### src/rtl/seq_divider.sv
// rtl/seq_divider.sv - multi-cycle unsigned restoring divider with optional round-half-up quotient
//
// Ports:
//   clk_i        clock, rising edge
//   rst_i        synchronous active-high reset
//   start_i      request, sampled only while busy_o=0
//   dividend_i   dividend N
//   divisor_i    divisor D
//   busy_o       operation in progress (stays high through the valid_o cycle)
//   valid_o      one-cycle pulse, results updated this cycle
//   quotient_o   quotient Q, held until next valid_o
//   remainder_o  remainder R, held until next valid_o
//   div_zero_o   last completed operation had D=0, held
module seq_divider #(
  parameter int WIDTH = 16,
  parameter int ROUND = 0
) (
  input  logic             clk_i,
  input  logic             rst_i,
  input  logic             start_i,
  input  logic [WIDTH-1:0] dividend_i,
  input  logic [WIDTH-1:0] divisor_i,
  output logic             busy_o,
  output logic             valid_o,
  output logic [WIDTH-1:0] quotient_o,
  output logic [WIDTH-1:0] remainder_o,
  output logic             div_zero_o
);

  localparam int CW = (WIDTH > 1) ? $clog2(WIDTH) : 1;

  typedef enum logic [1:0] {IDLE, CALC, FINISH} state_t;

  state_t           state;
  logic [WIDTH-1:0] n;
  logic [WIDTH-1:0] d;
  logic [WIDTH-1:0] q;
  logic [WIDTH:0]   r;      // one spare bit so the shift keeps its MSB when D > 2^(WIDTH-1)
  logic [CW-1:0]    cnt;
  logic             dz;

  logic [WIDTH:0]   r_shift;
  logic [WIDTH:0]   r_sub;
  logic             ge;
  logic             round_up;

  always_comb begin
    r_shift  = {r[WIDTH-1:0], n[cnt]};
    r_sub    = r_shift - {1'b0, d};
    ge       = (r_shift >= {1'b0, d});
    // 2R >= D; Q is never all ones when this holds, so Q+1 cannot wrap
    round_up = (ROUND != 0) && ({r, 1'b0} >= {2'b00, d});
  end

  always_ff @(posedge clk_i) begin
    if (rst_i) begin
      state       <= IDLE;
      n           <= '0;
      d           <= '0;
      q           <= '0;
      r           <= '0;
      cnt         <= '0;
      dz          <= 1'b0;
      busy_o      <= 1'b0;
      valid_o     <= 1'b0;
      quotient_o  <= '0;
      remainder_o <= '0;
      div_zero_o  <= 1'b0;
    end else begin
      valid_o <= 1'b0;
      case (state)
        IDLE: begin
          // busy_o is still high in the cycle after FINISH, which blocks a start there
          if (start_i && !busy_o) begin
            n      <= dividend_i;
            d      <= divisor_i;
            r      <= '0;
            q      <= '0;
            cnt    <= CW'(WIDTH - 1);
            dz     <= (divisor_i == '0);
            busy_o <= 1'b1;
            state  <= (divisor_i == '0) ? FINISH : CALC;
          end else begin
            busy_o <= 1'b0;
          end
        end
        CALC: begin
          r      <= ge ? r_sub : r_shift;
          q[cnt] <= ge;
          if (cnt == '0) begin
            state <= FINISH;
          end else begin
            cnt <= cnt - 1'b1;
          end
        end
        FINISH: begin
          valid_o    <= 1'b1;
          div_zero_o <= dz;
          state      <= IDLE;
          if (dz) begin
            quotient_o  <= '1;
            remainder_o <= n;
          end else begin
            quotient_o  <= q + {{(WIDTH-1){1'b0}}, round_up};
            remainder_o <= r[WIDTH-1:0];
          end
        end
        default: state <= IDLE;
      endcase
    end
  end

endmodule

### config.mk
export PLATFORM = ihp-sg13g2
export DESIGN_NAME = seq_divider
export DESIGN_NICKNAME = d
export VERILOG_FILES = /design/src/rtl/seq_divider.sv
export SDC_FILE = /design/constraint.sdc
export NUM_CORES = 1
export LEC_CHECK = 0
export BUFFER_PORTS_ARGS = -buffer_cell sg13g2_buf_2
export CAP_MARGIN = 20
export CORE_MARGIN = 20
export CORE_UTILIZATION = 50
export CTS_CLUSTER_DIAMETER = 150
export DETAILED_ROUTE_END_ITERATION = 12
export PLACE_DENSITY = 0.72
export SLEW_MARGIN = 20
export SYNTH_ARGS = -nofsm -noshare
export SYNTH_HDL_FRONTEND = slang
export SYNTH_SLANG_ARGS = --single-unit
### constraint.sdc
create_clock -name clk_i -period 2.3 [get_ports clk_i]
set_input_delay 0.115 -clock clk_i [delete_from_list [all_inputs] [get_ports clk_i]]
set_output_delay 0.115 -clock clk_i [all_outputs]
set_load 0.005 [all_outputs]
Word-level counts from Yosys, hierarchy flattened
Index checks and enable logic that the tools add are counted.

$add $sub $neg: 2. $lt $le $gt $ge: 3. Equal/unequal tests: 5. Muxes and demuxes: 21. Reduce and logical (&&, ||, !) cells: 11.

Operators with widths (count): 16-bit two-way mux (5); 16-bit case mux with 2 select lines (2); 17-bit by 16-bit >= comparator with 1-bit output (1); 16-bit bitwise mux (1); 16-bit logical NOT (1); 16-bit subtractor (1); 4-bit two-way mux (2); 4-bit case mux with 2 select lines (1); 2-bit two-way mux (3); 2-bit inequality test, second input constant (3); 2-bit AND reduction (3); 4-bit by 5-bit < comparator with 1-bit output, second input constant (1); 1-bit binary-select mux with 4-bit select (1); 1-bit demux with 4-bit select (1); 4-bit by 1-bit >= comparator with 1-bit output, second input constant (1); 4-bit logical NOT (1); 1-bit two-way mux (4); 2-bit case mux with 2 select lines (1); 4-bit by 1-bit subtractor with 4-bit output, second input constant (1); 3-bit AND reduction (1); 2-bit by 1-bit == test with 1-bit output, second input constant (1); 2-bit == test, second input constant (1); 1-bit logical AND (2); 2-bit logical NOT (1); 2 further kinds (2).

Register bits after elaboration: 106. Input port bits: 35. Output and inout bits: 35. Word-level logic and storage cells: 54.

Longest topological paths before layout
Gate-level depths: netlist (run 1).

Depth after elaboration: 6. Gate-level depth with buffers: 14. Mapped depth without buffers: 11.

Worst setup path after synthesis (run 1)
Ideal clock, no wire load.

Path type: flip-flop to flip-flop. From: register cnt[2]. To: register r[10]. Setup time: 0.131 ns. Arrival time: 1.798 ns. Required time: 2.169 ns. Slack: 0.370 ns. Stages on the path, launching flop included: 14. Buffers on the path: 2. Clock period less this slack: 1.930 ns. Cells stage by stage: dfrbpq_1 buf_8 buf_16 mux2_1 mux4_1 mux2_1 or4_1 o21ai_1 a21o_1 nor2b_1 o21ai_1 xor2_1 mux2_1 nand4_1.

Longest elaborated chain between the ends: 5. Elaborated cells between the ends (all ways): 6. Those cells by class: 1 x add/sub; 1 x order compare; 4 x mux.

Ends and longest elaborated chain: start, declared (RTL line 39) `logic [CW-1:0] cnt;`; start signal, assigned (RTL line 79) `cnt <= CW'(WIDTH - 1);`; start signal, assigned (RTL line 93) `cnt <= cnt - 1'b1;`; 1-bit binary-select mux with 4-bit select * (RTL line 48) `r_shift = {r[WIDTH-1:0], n[cnt]};`; 1-bit two-way mux (not written as such) * (RTL line 48); 16-bit subtractor / 17-bit by 16-bit >= comparator with 1-bit output (equally long branches) (RTL line 49, 50); 16-bit two-way mux * (RTL line 88) `r <= ge ? r_sub : r_shift;`; 16-bit case mux with 2 select lines * (RTL line 71) `case (state)`; end signal, assigned (RTL line 88); end, declared (RTL line 38) `logic [WIDTH:0] r;`.

Mark *: on every way between the ends. The rest lies on a longest branch, timed or not. The select of a mux whose other input is x is not followed. A chain may end at the register's enable or synchronous reset.

Final worst setup path (run 1)
Ends and elaborated chain as after synthesis.

==> results of run 1 <==
## metrics by stage
stage                     total power [W]  setup slack (ns)  hold slack [ns]
after global routing              0.00550            0.0285          0.00496
final                             0.00529             0.154          0.00826
after detailed placement          0.00368             0.152            0.290
after floorplan                   0.00344             0.370            0.221
after CTS                         0.00530             0.136         0.000507
after global placement            0.00365             0.249            0.287
## flip-flops by register name, summed over array words and instances, names as in the netlist, 2 cells and up
register,cells
n,16
state,2
quotient_o,16
remainder_o,16
d,16
cnt,4
r,16
q,16
## metal layers
metal | vias to the layer above | routed length, microns | global-route usage [%] | share of wire (%)
Metal1 | 2902 | - | - | -
Metal2 | 2539 | 11400 | 21.6 | 50
Metal3 | 144 | 10400 | 14.5 | 46
Metal4 | 6 | 858 | 0.339 | 3.8
Metal5 | - | 26 | 0 | 0.11
## worst max-delay path: stages (launching register included)
cell,delay [ns]
dfrbpq_2,0.22
buf_8,0.10
mux2_1,0.16
mux4_1,0.24
mux2_1,0.18
or4_1,0.24
o21ai_1,0.08
a21o_1,0.16
nor2b_1,0.14
o21ai_1,0.09
xor2_1,0.13
mux2_1,0.16
nand4_1,0.10
## worst max-delay path by stage
| stage | startpoint | to | slack, ns | depth (start not counted) |
|---|---|---|---|---|
| after global routing | cnt[2] | r[10] | 0.03 | 12 |
| final | cnt[2] | r[10] | 0.15 | 12 |
| after CTS | cnt[2] | r[1] | 0.14 | 13 |
| after global placement | cnt[2] | r[10] | 0.25 | 12 |
| after detailed placement | cnt[2] | r[1] | 0.15 | 13 |
| after floorplan | cnt[2] | r[10] | 0.37 | 13 |
## where the power goes
part | switching [W] | internal, W | total [W]
clock | 0.000539 | 0.00105 | 0.00159
combinational | 0.000534 | 0.000416 | 0.000950
sequential | 0.0000824 | 0.00267 | 0.00275
total | 0.00115 | 0.00414 | 0.00529
## cell type report
class	instances	area [sq um]
Clock buffer	17	749
Clock inverter	6	32.7
Fill cell	1071	7580
Inverter	20	109
Multi-Input combinational cell	551	5140
Sequential cell	106	5190
Tie cell	106	769
Timing Repair Buffer	160	1590
## logic make-up after synthesis
logic type                share of synthesized area, %
xor gates and xnor gates                          3.72
and+or+nand+nor                                   28.8
AOI/OAI and AO/OA                                 10.6
DFF                                               47.5
buffers and inverters                             5.48
muxes                                             3.85
other                                           0.0664
## synthesized netlist by cell type (all sizes together)
cell | instances | area (sq um)
nand4 | 5 | 54.4
xnor2 | 22 | 319
tiehi | 1 | 7.26
mux4 | 2 | 76.2
or2 | 4 | 36.3
inv | 20 | 109
mux2 | 19 | 345
a221oi | 5 | 72.6
nand2 | 133 | 965
dfrbpq | 106 | 5190
buf | 56 | 490
or4 | 4 | 58.1
nor2b | 20 | 181
nor2 | 88 | 639
nor4 | 11 | 131
nand2b | 29 | 263
o21ai | 43 | 390
a22oi | 4 | 43.4
and2 | 3 | 27.2
nand3 | 15 | 136
nand3b | 1 | 12.7
xor2 | 6 | 87.1
nor3 | 64 | 595
a21oi | 63 | 577
and3 | 2 | 25.4
a21o | 6 | 76.2
or3 | 2 | 25.4
## timing repair
action | 4_1_cts | 5_1_grt
endpoints found under the setup margin | 0 | 5
hold endpoints to repair | 29 | 1
hold buffers | 29 | 1
resized for setup | 0 | 2
==> flow_metrics.env, run 1 <==
export IMPL_rsz0062_at_grt="false"
export IMPL_grt_max_degree=17
export IMPL_r2r_setup_slack_ns=0.15
export IMPL_p_leak_nw=552
export IMPL_die_h_microns=188
export IMPL_drive_gt1_share_pct=9.94
export IMPL_num_vias=5591
export IMPL_synth_cell_types=34
export IMPL_setup_tns_ns=0
export IMPL_io_buffer_count=69
export IMPL_drtPass1Iterations=4
export IMPL_worstHoldStart="dividend_i[10]"
export IMPL_num_antenna_cells=0
export IMPL_min_period_ns=2.15
export IMPL_rr_endpoint="r[10]"
export IMPL_drt_antenna_violating_nets=0
export IMPL_grt_pass1_vias=5787
export IMPL_h_tree_depth=4
export IMPL_slew_headroom_pct=82.9
export IMPL_ctsRootBufferMaster="buf_8"
export IMPL_grt_pass1_wl_microns=36900
export IMPL_hold_violations=0
export IMPL_cts_sink_count=106
export IMPL_critical_path_class="reg2reg"
export IMPL_synth_seq_cells=106
export IMPL_ys_seq_area_share_pct=47.5
export IMPL_peakVddDrop_mv=9.65
export IMPL_hold_class="in2reg"
export IMPL_tightest_slew_ns=0.430
export IMPL_final_core_util_pct=64.2
export IMPL_routed_wl_microns=22800
export IMPL_setup_viol_count_final=0
export IMPL_path_max_fanout=8
export IMPL_post_route_period_util_pct=93.3
export IMPL_max_cap_viol_count=0
export IMPL_tritoncts="built"
export IMPL_globalRouteTotalUtil_pct=8.88
export IMPL_wire_per_inst_microns=23.6
export IMPL_place_area_sq_um=12300
export IMPL_reg2reg_depth=12
export IMPL_syn_area_sq_um=10900
export IMPL_drc=0
export IMPL_syn_avg_cell_area_sq_um=14.9
export IMPL_overflow=0
export IMPL_max_freq_mhz=466
export IMPL_rows=38
export IMPL_final_cell_mix="133 x nand2_1, 106 x tiehi, 105 x dfrbpq_1, 88 x nor2_1, 70 x buf_2"
export IMPL_viasPerCell=5.79
export IMPL_final_area_sq_um=13600
export IMPL_num_nets_final=997
export IMPL_clk_pin_slew_ns=0.03
export IMPL_yosys_warnings=1
export IMPL_hold_depth=3
export IMPL_pwr_density_cell_nw_per_um2=389
export IMPL_r2r_start="cnt[2]"
export IMPL_clk_latency_ns=0.30
export IMPL_fin_cells=966
export IMPL_holdPathEnd="n[10]"
export IMPL_synth_cells=734
export IMPL_dieArea_sq_um=35300
export IMPL_dp_hpwl_microns=18100
export IMPL_core_area_sq_um=21200
export IMPL_outcome="finished, violations left"
export IMPL_violations="max-fanout violations"
export IMPL_slew_viol_final=0
export IMPL_num_tap_cells=0
export IMPL_place_congestion=0.536
export IMPL_dp_cells=913
export IMPL_ioPinCount=70
export IMPL_antenna_found_initial=0
export IMPL_layout_cells_most_common="nand2_1"
export IMPL_cts_buffer_depth=2
export IMPL_cts_buffers_inserted=17
export IMPL_cp_required_ns=2.47
export IMPL_drv_fanout=1
export IMPL_clock_skew_ns=0.00454
export IMPL_drt_iter0_markers=268
export IMPL_worst_setup_path_start_kind="flop"
export IMPL_areaGrowthSynthToFinish_pct=24.2
export IMPL_arrival_ns=2.31
export IMPL_post_cts_repair_setup_buffers=0
export IMPL_die_w_microns=188
export IMPL_start_util_pct=51.7
export IMPL_cp_end_kind="flop"
Power figures use the tool's default switching activity.
==> inputs of run 2 (changes only) <==
==> constraint.sdc (replaced) <==
create_clock -name clk_i -period 2.3 [get_ports clk_i]
set_input_delay 0.46 -clock clk_i [delete_from_list [all_inputs] [get_ports clk_i]]
set_output_delay 0.46 -clock clk_i [all_outputs]
set_load 0.005 [all_outputs]
==> run 2 against run 1 <==
The flow still finishes with violations (max-fanout violations). Routed wire length down 3.8%. Hold slack improved by 0.30 ns. Final area shrank 3.5%. Register-to-register slack got worse by 0.02 ns. Sequential share of layout area grew 1.4 points. Clock skew about the same. Via count shrank 3.2%. Maximum frequency decreased by 1.1%. First-iteration DRC count is 21% lower. Die area unchanged. Combinational power down 2%. Sequential power about the same.
==> flow_metrics.env, run 2 (synthesis gave the netlist of run 1 again) <==
export IMPL_outcome="finished, violations left"
export IMPL_violations="max-fanout violations"
export IMPL_setup_tns_ns=0
export IMPL_timing_critical_path_max_delay_family="multiplexers"
export IMPL_rsz0062_at_grt="false"
export IMPL_grt_pass1_wl_microns=35500
export IMPL_die_h_microns=188
export IMPL_cpMaxStageDelayCell="dfrbpq_1"
export IMPL_pwr_density_cell_nw_per_um2=403
export IMPL_p_switching_w=0.00116
export IMPL_place_ws_ns=0.154
export IMPL_grt_max_degree=17
export IMPL_dp_hpwl_microns=17800
export IMPL_globalRouteTotalUtil_pct=8.54
export IMPL_cts_sink_count=106
export IMPL_r2r_setup_slack_ns=0.13
export IMPL_pwr_share_comb_pct=17.6
export IMPL_r2r_start="cnt[2]"
export IMPL_wl_metal4_microns=911
export IMPL_setup_viol_count_final=0
export IMPL_p_sw_share_pct=22.0
export IMPL_clk_pin_slew_ns=0.03
export IMPL_holdPathEnd="q[7]"
export IMPL_cp_common_cell="mux2_1"
export IMPL_areaGrowthSynthToFinish_pct=19.8
export IMPL_timing_final_ws_setup_ns=0.131
export IMPL_cpPeakStageDelay_ns=0.23
export IMPL_drtPass1Iterations=4
export IMPL_path_depth=12
export IMPL_rr_endpoint="r[10]"
export IMPL_final_core_util_pct=61.9
export IMPL_max_cap_viol_count=0
export IMPL_antenna_found_initial=0
export IMPL_worst_setup_path_start_kind="flop"
export IMPL_place_congestion=0.529
export IMPL_io_buffer_count=69
export IMPL_drt_antenna_violating_nets=0
export IMPL_start_util_pct=51.7
export IMPL_cp_num_buf_inv=1
export IMPL_cts_buffer_depth=2
export IMPL_power_frac_seq_pct=52.1
export IMPL_power_w=0.00528
export IMPL_num_tap_cells=0
export IMPL_worstHoldStart="q[7]"
export IMPL_peakVddDrop_mv=11.2
export IMPL_hold_class="reg2reg"
export IMPL_p_leak_nw=570
export IMPL_min_period_ns=2.17
export IMPL_overflow=0
export IMPL_cp_end_kind="flop"
export IMPL_internal_power_w=0.00412
export IMPL_num_nets_final=969
export IMPL_cts_buffers_inserted=17
export IMPL_rows=38
export IMPL_critical_path_class="reg2reg"
export IMPL_post_route_period_util_pct=94.3
export IMPL_cp_required_ns=2.46
export IMPL_arrival_ns=2.33
export IMPL_die_w_microns=188
export IMPL_drc=0
export IMPL_layout_cells_most_common="nand2_1"
export IMPL_wire_per_inst_microns=23.4
export IMPL_ioPinCount=70
export IMPL_hold_depth=2
export IMPL_power_frac_clock_pct=30.2
export IMPL_routed_wl_microns=21900
export IMPL_max_freq_mhz=461
export IMPL_drv_fanout=1
export IMPL_slew_viol_final=0
export IMPL_hold_slack_ns=0.306
export IMPL_ctsRootBufferMaster="buf_8"
export IMPL_num_antenna_cells=0
export IMPL_h_tree_depth=4
export IMPL_dr_wl_metal3_microns=10500
export IMPL_tritoncts="built"
export IMPL_crit_chain="buf_4 -> mux2_1 -> mux4_1 -> mux2_1 -> or4_1 -> o21ai_1 -> a21o_1 -> nor2b_1 -> o21ai_1 -> xor2_1 -> mux2_1 -> nand4_1"
export IMPL_reg2reg_depth=12
export IMPL_path_max_fanout=8
export IMPL_tightest_slew_ns=0.335
export IMPL_final_cell_mix="133 x nand2_1, 106 x dfrbpq_1, 106 x tiehi, 88 x nor2_1, 72 x buf_2"
export IMPL_grt_pass1_vias=5620
export IMPL_metal2_length_microns=10500
export IMPL_drt_iter0_markers=213
export IMPL_clock_skew_ns=0.00501
export IMPL_hold_violations=0
export IMPL_dieArea_sq_um=35300
export IMPL_slew_headroom_pct=86.6
export IMPL_clk_latency_ns=0.30
export IMPL_core_area_sq_um=21200
export IMPL_viasPerCell=5.77
export IMPL_num_vias=5411
export IMPL_drive_gt1_share_pct=10.2
## run 2: per-layer routing
metal | vias up | track usage [%] | part of all wire, %
Metal5 | - | 0 | 0.032
Metal4 | 2 | 0.302 | 4.2
Metal3 | 138 | 14.7 | 48
Metal2 | 2431 | 19.7 | 48
Metal1 | 2840 | - | -
## run 2: worst max-delay path by stage
stage                       from     to  slack [ns]
final                     cnt[2]  r[10]        0.13
after global routing      cnt[2]   r[7]        0.03
after CTS                 cnt[2]   r[2]        0.13
after detailed placement  cnt[2]   r[8]        0.15
after global placement    cnt[2]  r[10]        0.22
after floorplan           cnt[2]  r[10]        0.37
## run 2: cell type report
cell class                      instances  area, sq um
Fill cell                            1110         8060
Sequential cell                       106         5190
Multi-Input combinational cell        551         5140
Timing Repair Buffer                  132         1110
Tie cell                              106          769
Clock buffer                           17          749
Inverter                               20          109
Clock inverter                          6         32.7
## run 2: through the flow
stage	area (sq um)	cells
2_1_floorplan	11700	839
3_3_place_gp	12300	913
3_5_place_dp	12300	913
4_1_cts	13100	936
5_1_grt	13100	938
6_report	13100	938
## run 2: worst reg2reg max path: stages, from the launching register on
cell      delay [ns]
dfrbpq_1        0.23
buf_4           0.16
mux2_1          0.17
mux4_1          0.22
mux2_1          0.17
or4_1           0.23
o21ai_1         0.09
a21o_1          0.16
nor2b_1         0.14
o21ai_1         0.09
xor2_1          0.12
mux2_1          0.15
nand4_1         0.10
## run 2: power groups by stage
| stage | Clock [W] | Combinational, W | Sequential (W) |
|---|---|---|---|
| CTS | 0.00162 | 0.000892 | 0.00275 |
| detailed placement | 0 | 0.000888 | 0.00278 |
| floorplan | 0 | 0.000706 | 0.00273 |
| finish | 0.00160 | 0.000930 | 0.00275 |
| global route | 0.00168 | 0.00104 | 0.00276 |
| global placement | 0 | 0.000865 | 0.00277 |
## run 2: timing repair
item,CTS,global route
gates resized for setup,0,1
endpoints found under the setup margin,0,6
setup buffers,0,2
hold buffers,0,0
==> inputs of run 3 (changes only) <==
Settings changed: PLACE_DENSITY 0.72 to 0.75.
Clock period 2.3 ns to 1.8 ns, I/O delays scaled along.
==> run 3 against run 2 <==
The run ends with max-fanout violations, negative setup slack unresolved. Global-route usage grew 0.060 points. Clock power grew 27%. Via count grew 0.13%. Total power grew 32%. Maximum frequency grew 13%. Core utilization grew 2.9 points. Routed wire length grew 2.4%. Combinational power grew 57%. Clock skew grew 0.00095 ns. Register-to-register slack lost 0.25 ns. Largest power group unchanged.
==> flow_metrics.env, run 3 (synthesis gave the netlist of run 1 again) <==
export IMPL_drtPass1Iterations=4
export IMPL_slew_headroom_pct=86.8
export IMPL_holdPathEnd="n[0]"
export IMPL_final_cell_mix="125 x nand2_1, 106 x tiehi, 105 x dfrbpq_1, 101 x buf_1, 82 x nor2_1"
export IMPL_wire_per_inst_microns=22.6
export IMPL_crit_chain="buf_8 -> mux2_1 -> mux4_1 -> buf_1 -> mux2_1 -> or4_1 -> o21ai_1 -> a21o_1 -> nor2b_2 -> o21ai_1 -> xor2_1 -> mux2_1 -> nand4_1"
export IMPL_violations="max-fanout violations, negative setup slack"
export IMPL_worstHoldStart="dividend_i[0]"
export IMPL_num_nets_final=1022
export IMPL_routed_wl_microns=22400
export IMPL_arrival_ns=2.08
export IMPL_io_buffer_count=69
export IMPL_h_tree_depth=4
export IMPL_critPathLaunch="cnt[2]"
export IMPL_reg2reg_depth=13
export IMPL_num_antenna_cells=0
export IMPL_ioPinCount=70
export IMPL_min_period_ns=1.92
export IMPL_cts_sink_count=106
export IMPL_overflow=0
export IMPL_max_freq_mhz=522
export IMPL_viasPerCell=5.47
export IMPL_rr_endpoint="r[10]"
export IMPL_cp_common_cell="mux2_1"
export IMPL_critical_path_class="reg2reg"
export IMPL_cp_end_kind="flop"
export IMPL_drt_antenna_violating_nets=0
export IMPL_grt_max_degree=17
export IMPL_place_congestion=0.537
export IMPL_outcome="finished, violations left"
export IMPL_cts_buffer_depth=2
export IMPL_die_h_microns=188
export IMPL_path_max_fanout=8
export IMPL_cp_num_buf_inv=2
export IMPL_num_vias=5418
export IMPL_drt_iter0_markers=279
export IMPL_timing_critical_path_max_delay_family="multiplexers"
export IMPL_clk_latency_ns=0.30
export IMPL_post_route_period_util_pct=106
export IMPL_cts_buffers_inserted=17
export IMPL_setup_tns_ns=-2.04
export IMPL_nFillCells=1106
export IMPL_drv_fanout=1
export IMPL_rows=38
export IMPL_power_w=0.00698
export IMPL_areaGrowthSynthToFinish_pct=25.5
export IMPL_grt_pass1_wl_microns=35300
export IMPL_core_area_sq_um=21200
export IMPL_rsz0062_at_grt="true"
export IMPL_clk_pin_slew_ns=0.03
export IMPL_holdBufCountCts=0
export IMPL_hold_depth=3
export IMPL_grt_pass1_vias=5614
export IMPL_tightest_slew_ns=0.331
export IMPL_cp_required_ns=1.96
export IMPL_drc=0
export IMPL_max_cap_viol_count=0
export IMPL_antenna_found_initial=0
export IMPL_dp_hpwl_microns=18000
export IMPL_start_util_pct=51.7
export IMPL_slew_viol_final=0
export IMPL_peakVddDrop_mv=9.34
export IMPL_worst_setup_path_start_kind="flop"
export IMPL_hold_violations=0
export IMPL_r2r_setup_slack_ns=-0.12
export IMPL_dieArea_sq_um=35300
export IMPL_tritoncts="built"
export IMPL_cpPeakStageDelay_ns=0.20
export IMPL_num_tap_cells=0
export IMPL_p_leak_nw=533
export IMPL_drive_gt1_share_pct=13.3
export IMPL_globalRouteTotalUtil_pct=8.60
export IMPL_hold_class="in2reg"
export IMPL_die_w_microns=188
export IMPL_clock_skew_ns=0.00596
export IMPL_setup_viol_count_final=29
export IMPL_timing_final_ws_setup_ns=-0.117
export IMPL_r2r_start="cnt[2]"
export IMPL_layout_cells_most_common="nand2_1"
export IMPL_ctsRootBufferMaster="buf_8"
export IMPL_cpMaxStageDelayCell="mux4_1"
export IMPL_pwr_density_cell_nw_per_um2=508
==> run 3: changes by cell type in the layout (fill, tap and decap cells not counted), sizes merged <==
cell  delta
buf     +53
==> run 3: per-layer routing <==
layer,wire length [microns],GRT usage (%),part of all wire (%),up-vias
Metal4,600,0.0754,2.7,0
Metal5,0,0,0,-
Metal2,11100,19.9,49,2387
Metal3,10800,14.9,48,91
Metal1,-,-,-,2940
==> run 3: power breakdown <==
part / switching, W / total (W) / internal, W
Combinational: 0.000784 / 0.00146 / 0.000673
Sequential: 0.0000809 / 0.00349 / 0.00341
Clock: 0.000686 / 0.00203 / 0.00134
Total: 0.00155 / 0.00698 / 0.00542
==> run 3: through the flow <==
step           util [%]  worst slack, ns  std cells  hold WS, ns  instance area (sq um)
6_report           64.8           -0.117        991        0.235                  13700
5_1_grt            64.8           -0.201        991        0.209                  13700
4_1_cts            64.4          -0.0958        988        0.215                  13600
3_5_place_dp       60.2           -0.101        963        0.289                  12700
3_3_place_gp       60.2          -0.0367        963        0.288                  12700
2_1_floorplan         -          -0.0614        839        0.270                  11700
==> run 3: final cells by class <==
cell class	count	area [sq um]	share of cell area [%]
multi-input combinational	551	5280	38.5
sequential	106	5190	37.9
timing repair buffer	185	1580	11.5
tie	106	769	5.61
clock buffer	17	749	5.46
inverter	20	109	0.793
clock inverter	6	32.7	0.238
==> run 3: repair_timing <==
item	CTS	global route
endpoints found under the setup margin	29	32
resized for setup	12	16
setup buffers	2	3
pin swaps	7	8
cloned	0	0
==> run 3: how the worst max path moves through the flow <==
stage / to / slack [ns] / depth (start not counted)
after CTS: r[2] / -0.1 / 14
after detailed placement: r[2] / -0.10 / 13
after global routing: r[2] / -0.20 / 14
after global placement: r[10] / -0.04 / 12
final: r[10] / -0.12 / 13
after floorplan: r[10] / -0.06 / 13
==> run 3: worst min-delay path: cells and delay by family <==
family          cells  cell delay, ns
compound gates      1            0.05
buf+inv             1            0.06
simple gates        1            0.03
